### config.mk
export PLATFORM = asap7
export DESIGN_NAME = cpu_ctrl
export DESIGN_NICKNAME = d
export VERILOG_FILES = /design/src/rtl/cpu_ctrl.sv
export SDC_FILE = /design/constraint.sdc
export NUM_CORES = 1
export LEC_CHECK = 0
export BUFFER_PORTS_ARGS = -buffer_cell BUFx2_ASAP7_75t_R
export CORE_MARGIN = 1
export CORE_UTILIZATION = 40
export CORNER = BC
export DETAILED_ROUTE_END_ITERATION = 8
export MAX_ROUTING_LAYER = M5
export PLACE_DENSITY_LB_ADDON = 0.1
export RECOVER_POWER = 100
export SLEW_MARGIN = 5
export SYNTH_ARGS = -nofsm -noshare
export SYNTH_HDL_FRONTEND = slang
export SYNTH_SLANG_ARGS = --single-unit
### constraint.sdc
# times in ps, capacitances in fF
create_clock -name clk -period 199 [get_ports clk]
set_input_delay 39.8 -clock clk [delete_from_list [all_inputs] [get_ports clk]]
set_output_delay 39.8 -clock clk [all_outputs]
set_load 2 [all_outputs]
### src/rtl/cpu_ctrl.sv
// Multi-cycle control FSM for a five-class MIPS-style datapath.
// It bounds every memory wait and latches into a sticky FAULT state on a timeout or an illegal opcode.
`timescale 1ns/1ps
module cpu_ctrl #(
    parameter int MEM_TIMEOUT = 15
) (
    input  logic       clk,
    input  logic       rst_n,
    input  logic [5:0] opcode,
    input  logic       zf,
    input  logic       mem_ready,
    output logic       pc_wr,
    output logic       pc_branch,
    output logic       ir_wr,
    output logic       mem_read,
    output logic       mem_wrt,
    output logic       reg_wrt,
    output logic       reg_dst,
    output logic       mem_reg,
    output logic       alu_src,
    output logic [1:0] alu_op,
    output logic [2:0] state,
    output logic       fault
);

    typedef enum logic [2:0] {
        S_FETCH  = 3'd0,
        S_DECODE = 3'd1,
        S_EXEC   = 3'd2,
        S_MEM    = 3'd3,
        S_WB     = 3'd4,
        S_FAULT  = 3'd7
    } state_e;

    typedef enum logic [2:0] {
        C_R, C_LW, C_SW, C_BEQ, C_ADDI
    } class_e;

    localparam logic [5:0] OP_R    = 6'b000000;
    localparam logic [5:0] OP_LW   = 6'b100011;
    localparam logic [5:0] OP_SW   = 6'b101011;
    localparam logic [5:0] OP_BEQ  = 6'b000100;
    localparam logic [5:0] OP_ADDI = 6'b001000;

    // The last wait cycle that may still be rescued by mem_ready.
    localparam logic [7:0] WAIT_LAST = 8'(MEM_TIMEOUT - 1);

    state_e     state_q, state_d;
    class_e     class_q, class_d;
    logic [7:0] wait_cnt;
    class_e     dec_class;
    logic       dec_legal;
    logic       mem_wait;
    logic       timed_out;

    // NOTE: every signal written in an always_comb block gets a default first, so no path leaves it unassigned and no latch is inferred.
    always_comb begin
        dec_class = C_R;
        dec_legal = 1'b1;
        case (opcode)
            OP_R:    dec_class = C_R;
            OP_LW:   dec_class = C_LW;
            OP_SW:   dec_class = C_SW;
            OP_BEQ:  dec_class = C_BEQ;
            OP_ADDI: dec_class = C_ADDI;
            default: dec_legal = 1'b0;
        endcase
    end

    assign mem_wait  = (state_q == S_FETCH) || (state_q == S_MEM);
    assign timed_out = mem_wait && !mem_ready && (wait_cnt >= WAIT_LAST);

    always_comb begin
        state_d = state_q;
        class_d = class_q;
        case (state_q)
            S_FETCH: begin
                if (mem_ready)      state_d = S_DECODE;
                else if (timed_out) state_d = S_FAULT;
            end
            S_DECODE: begin
                if (dec_legal) begin
                    class_d = dec_class;
                    state_d = S_EXEC;
                end else begin
                    state_d = S_FAULT;
                end
            end
            S_EXEC: begin
                case (class_q)
                    C_BEQ:       state_d = S_FETCH;
                    C_LW, C_SW:  state_d = S_MEM;
                    default:     state_d = S_WB;
                endcase
            end
            S_MEM: begin
                if (mem_ready)      state_d = (class_q == C_LW) ? S_WB : S_FETCH;
                else if (timed_out) state_d = S_FAULT;
            end
            S_WB:    state_d = S_FETCH;
            S_FAULT: state_d = S_FAULT;
            default: state_d = S_FAULT;
        endcase
    end

    // NOTE: sequential state is updated only with non-blocking assignments, so every register samples the values from before the edge.
    always_ff @(posedge clk or negedge rst_n) begin
        if (!rst_n) begin
            state_q  <= S_FETCH;
            class_q  <= C_R;
            wait_cnt <= '0;
        end else begin
            state_q <= state_d;
            class_q <= class_d;
            if (state_d != state_q)
                wait_cnt <= '0;
            else if (mem_wait && !mem_ready)
                wait_cnt <= wait_cnt + 8'd1;
        end
    end

    // NOTE: the outputs are gated by rst_n itself, so they drop the moment reset asserts and do not wait for a clock edge.
    always_comb begin
        pc_wr     = 1'b0;
        pc_branch = 1'b0;
        ir_wr     = 1'b0;
        mem_read  = 1'b0;
        mem_wrt   = 1'b0;
        reg_wrt   = 1'b0;
        reg_dst   = 1'b0;
        mem_reg   = 1'b0;
        alu_src   = 1'b0;
        alu_op    = 2'b00;
        fault     = 1'b0;
        if (rst_n) begin
            case (state_q)
                S_FETCH: begin
                    mem_read = 1'b1;
                    if (mem_ready) begin
                        ir_wr = 1'b1;
                        pc_wr = 1'b1;
                    end
                end
                S_EXEC, S_MEM, S_WB: begin
                    case (class_q)
                        C_R:    begin reg_dst = 1'b1; alu_op = 2'b10; end
                        C_ADDI: alu_src = 1'b1;
                        C_LW:   begin alu_src = 1'b1; mem_reg = 1'b1; end
                        C_SW:   alu_src = 1'b1;
                        C_BEQ:  alu_op = 2'b01;
                        default: ;
                    endcase
                    if (state_q == S_EXEC && class_q == C_BEQ) begin
                        pc_branch = 1'b1;
                        pc_wr     = zf;
                    end
                    if (state_q == S_MEM) begin
                        mem_read = (class_q == C_LW);
                        mem_wrt  = (class_q == C_SW);
                    end
                    if (state_q == S_WB)
                        reg_wrt = 1'b1;
                end
                S_FAULT: fault = 1'b1;
                default: ;
            endcase
        end
    end

    assign state = state_q;

    mem_excl_a: assert property (@(posedge clk) disable iff (!rst_n) !(mem_read && mem_wrt));
    strobe_place_a: assert property (@(posedge clk) disable iff (!rst_n)
        (!ir_wr || state_q == S_FETCH) && (!reg_wrt || state_q == S_WB));

endmodule

Word level (Yosys, flattened, before mapping)
Index checks and enable logic that the tools add are counted.
{ "classes": {"n_addsub": 1, "mul": 0, "div": 0, "n_lt_le_gt_ge": 1, "n_eq_ne": 14, "shifts": 0, "muxes": 43, "bitwise_logic": 0, "reduce_logical": 14} }
{ "op_table": {"columns": ["operator", "n"], "rows": [
  ["two-way mux 1 bit", 28],
  ["two-way mux 8 bit", 2],
  ["two-way mux 3 bit", 5],
  ["one-hot mux 3 bit (5 select lines)", 1],
  ["equality test 3 x 2 -> 1 bit (second input constant)", 4],
  ["equality test 6 bit (second input constant)", 2],
  ["one-hot mux 3 bit (4 select lines)", 1],
  ["equality test 3 bit (second input constant)", 3],
  ["adder 8 x 1 -> 8 bit (second input constant)", 1],
  [">= comparator 8 x 4 -> 1 bit (second input constant)", 1],
  ["equality test 3 x 1 -> 1 bit (second input constant)", 2],
  ["equality test 6 x 3 -> 1 bit (second input constant)", 1],
  ["equality test 6 x 4 -> 1 bit (second input constant)", 1],
  ["zero test 3 bit", 2],
  ["zero test 6 bit", 1],
  ["one-hot mux 3 bit (2 select lines)", 1],
  ["OR reduction 3 bit", 2],
  ["OR reduction 5 bit", 1],
  ["two-way mux 2 bit", 2],
  ["one-hot mux 1 bit (2 select lines)", 2],
  ["one-hot mux 2 bit (2 select lines)", 1],
  ["logical AND 1 bit", 3],
  ["!= test 3 bit", 1],
  ["AND reduction 2 bit", 1],
  ["4 further kinds", 4]
]} }
{ "word_totals": {"ff_bits": 14, "latchBits": 0, "ramBits": 0, "rom_bits": 0, "word_cells": 76, "n_memories": 0} }

Depth between registers and ports, before layout
{ "logic_depth": {"depth_word": 9, "mapped_depth": 8, "depth_no_buf": 6} }

Worst setup path after synthesis
OpenSTA, ideal clock, no wires.
{ "synth_timing": {"path_type": "register -> output", "start": "reg state_q[2], in the netlist state[2]", "end": "out alu_op[1]", "arrival_time_ps": 171.2, "t_required_ps": 159.2, "slack_ps": -12.0, "path_stages_with_launch": 7, "path_buffers": 2, "cell_sequence": "DFFASRHQNx1 > BUFx2 > AND2x2 > AO21x1 > AND2x2 > AND4x1 > BUFx2"} }
{ "synth_between": {"elab_chain_cells": 4, "word_cells_on_any_way": 6, "classes_between": "3 x eq/ne; 2 x mux; 1 x reduce/logical"} }
{ "synth_rtl": {"columns": ["item", "line", "rtl"], "rows": [
  ["start, declared", "48", "state_e state_q, state_d;"],
  ["start signal, assigned", "113", "state_q <= state_d;"],
  ["equality test 3 x 2 -> 1 bit or equality test 3 bit (tied branches)", "136", "case (state_q)"],
  ["OR reduction 3 bit *", "136", null],
  ["two-way mux 2 bit *", "136", null],
  ["two-way mux 2 bit *", "135", "if (rst_n) begin"],
  ["end, declared", "21", "output logic [1:0] alu_op,"]
]} }
Mark *: on every way between the ends. The rest lies on a longest branch, timed or not.

Worst setup path in the final report
{ "layout_timing": {"start": "reg state_q[0], in the netlist state[0]", "end": "out pc_wr"} }
{ "layout_between": {"elab_chain_cells": 5, "word_cells_on_any_way": 9, "classes_between": "3 x eq/ne; 3 x mux; 3 x reduce/logical"} }
{ "layout_rtl": {"columns": ["item", "line", "rtl"], "rows": [
  ["equality test 3 x 2 -> 1 bit", "136, 153", null],
  ["logical AND 1 bit", "153", "if (state_q == S_EXEC && class_q == C_BEQ) begin"],
  ["two-way mux 1 bit", "153", null],
  ["one-hot mux 1 bit (2 select lines) *", "136", null],
  ["two-way mux 1 bit *", "135", null],
  ["end, declared", "12", "output logic pc_wr,"]
]} }
Marked as above.

==> run metrics <==
RSZ-0062 raised after global routing true; xor-xnor portion of the synthesized cell area 4.78%; Avg Inst Size Synth 0.125 um2; failing checks negative setup slack; Synth-to-Final Area Change 58.3%; Worst Path Max Fanout 4; main combinational cell family by area after synthesis simple AND/OR/NAND/NOR gates; dpl cell area 24.3 um2; Final Util 67.2%; status complete, but fails checks; clock latency on the worst-skew pair 32 ps; async set-reset flop share out of synthesis 100%; first-pass GRT wire length 628 um; area of the multi-input gates 11.1 um2; drt drc 0; Detail Route Antenna Nets 0; crit path kind register to output pin; Critical Path AT 196 ps; Max IR drop VDD 4.74 mV; post-synth top area share 31.1%; most frequent cell after synthesis DFFASRHQNx1; Slew @ Worst Pin 50.4 ps; CP required 159 ps; GR Overflow Total 0; pin count of the biggest net entering global routing 17; row cnt 23; Area contributors post-synth DFFASRHQNx1 (31%), AO21x1 (6.1%), AND4x1 (6.0%); Slew Limit Fails 0; IO buf count 24; DP Wirelength 311 um; initial core utilization 42.4%; setup violators final 20; adder-cell share of the synthesized area 0%; period utilisation layout 119%; Nets 238; Die X 8.53 um; core area 40.2 um2; Inserted Diodes 0; proportion of layout cells with a drive suffix above 1 55.1%; synthesized instance count 137; ys flop type DFFASRHQNx1; DRT iter0 DRCs 22; CTS sink cnt 14; Yosys reg bits 14; Die Y 8.53 um; Vias 1613; post-synthesis simple-gate area fraction 36.5%; CTS root buffer BUFx2; total CTS buffers 3; cell taking the most area after synthesis DFFASRHQNx1; H-Tree Depth 1; Max-cap violations 0; slew margin rel. 84.2%; DR vias/cell 5.91; Reg area 5.31 um2; CTS tree done; Max Fclk 4240 MHz; Max clock buf depth 2; crit-path most repeated cell AO21x1; Hold Path Class input pin to register; CP max-delay cell DFFASRHQNx1; post-synthesis sequential area ratio 31.1%; gr usage total 9.08%; compound-gate portion of the synthesized area 19.9%; full die area 72.8 um2; post-route cell area 27.0 um2; pre-CTS setup slack -15.1 ps; Mapped Area 17.1 um2; Final Hold Fails 0; gpl congestion 0.573; fillers 231; minimum clock period 236 ps; Yosys warnings 1; synth unique cells 32; vias in the first global route 1459; Initial DRT Pass Iterations 2; LEAKAGE 21.1 nW; clk slew on worst S/H paths 20 ps; Setup crit end kind output pin; # hold bufs at CTS 0; Startpoint Class register; Max Clock Skew 2.57 ps; power density over the cells 18700 mW/mm2; max incr delay on CP 45 ps; DRT Wirelength 402 um; CP Cell Sequence BUFx2, AND2x4, AO21x1, AND2x2, AND3x4, AO21x1, BUFx3; I/O Pins 25; DR WL/cell 1.47 um; Synth top cells by count DFFASRHQNx1 (14), AO21x1 (12), INVx1 (12); worst setup margin -36.9 ps
==> cell type report <==
type	instances	area share [%]
clock buffers	4	1.46
multi-input cells	100	41.0
inverters	14	2.64
tie cells	14	2.27
well taps	46	4.96
flip-flops and latches	14	19.6
repair buffers	81	28.0
==> power by group <==
part / internal [W] / leakage [nW] / switching [W]
sequential: 0.000100 / 1.53 / 0.0000140
combinational: 0.000180 / 19.3 / 0.000133
clock: 0.0000429 / 0.283 / 0.0000355
==> layout by cell type (no fill, tap or decap), types with 2 or more instances in the layout <==
| master | n |
|---|---|
| OA211x2 | 5 |
| INVx1 | 10 |
| BUFx6f | 9 |
| NOR2x1 | 3 |
| OR4x1 | 4 |
| NAND2x1 | 7 |
| OAI21x1 | 2 |
| OR3x1 | 10 |
| AO21x1 | 11 |
| AND4x1 | 10 |
| XOR2x2 | 4 |
| AND3x1 | 8 |
| AND2x2 | 6 |
| INVx2 | 2 |
| DFFASRHQNx1 | 14 |
| OA21x2 | 4 |
| BUFx2 | 17 |
| AND2x4 | 3 |
| AO32x1 | 2 |
| NOR3x2 | 2 |
| BUFx3 | 57 |
| OR2x2 | 5 |
| TIEHIx1 | 14 |
==> timing repair <==
action | in CTS | in global routing
hold endpoints to repair | 0 | 0
pin swaps | 10 | 12
setup buffers | 13 | 2
endpoints found under the setup margin | 20 | 22
resized for setup | 21 | 15
gates cloned | 0 | 0
==> worst max-delay path, delay by kind of cell (launching register included) <==
kind	cells	cell delay, ps
AND/OR/NAND/NOR	3	55
AO/OA/AOI/OAI	2	28
flip-flops	1	45
buffers and inverters	2	36
==> state kept, by name (all words and copies together) (netlist names) <==
signal and cells:
state 3, wait_cnt 8, class_q 3
==> cells by family (layout without fill, tap and decap cells) <==
logic type | after synthesis | after routing
AO/OA/AOI/OAI | 30 | 30
XOR/XNOR | 5 | 5
buffers and inverters | 22 | 99
flip-flops | 14 | 14
other | 1 | 14
AND/OR/NAND/NOR | 65 | 65
==> final timing paths <==
| kind | cells past startpoint | to | slack, ps | startpoint |
|---|---|---|---|---|
| max in group asynchronous | 2 | state[0] | 155 | rst_n |
| max reg2reg | 9 | wait_cnt[7] | -25 | state[1] |
| min in group asynchronous | 2 | wait_cnt[3] | 30 | rst_n |
| max | 7 | pc_wr | -37 | state[0] |
| min | 3 | class_q[0] | 28 | opcode[4] |
| min reg2reg | 2 | wait_cnt[4] | 54 | wait_cnt[4] |
==> per-layer routing <==
layer / vias up / global-route usage (%) / routed length [um]
M7: - / - / 0
M6: 0 / - / 0
M5: 0 / 1.43 / 7
M4: 11 / 2.36 / 35
M3: 63 / 13.8 / 191
M2: 885 / 16.3 / 168
M1: 654 / - / -
==> stage by stage <==
| stage | hold slack [ps] | cells | setup TNS (ps) | total power (W) |
|---|---|---|---|---|
| floorplan | 22.9 | 150 | -30.0 | 0.000285 |
| global placement | 53.5 | 254 | -76.6 | 0.000366 |
| detailed placement | 53.8 | 254 | -98.5 | 0.000368 |
| CTS | 24.8 | 271 | -391 | 0.000483 |
| global route | 29.1 | 273 | -548 | 0.000522 |
| finish | 28.5 | 273 | -455 | 0.000506 |
Note: power is estimated with default switching activity, not from simulation.
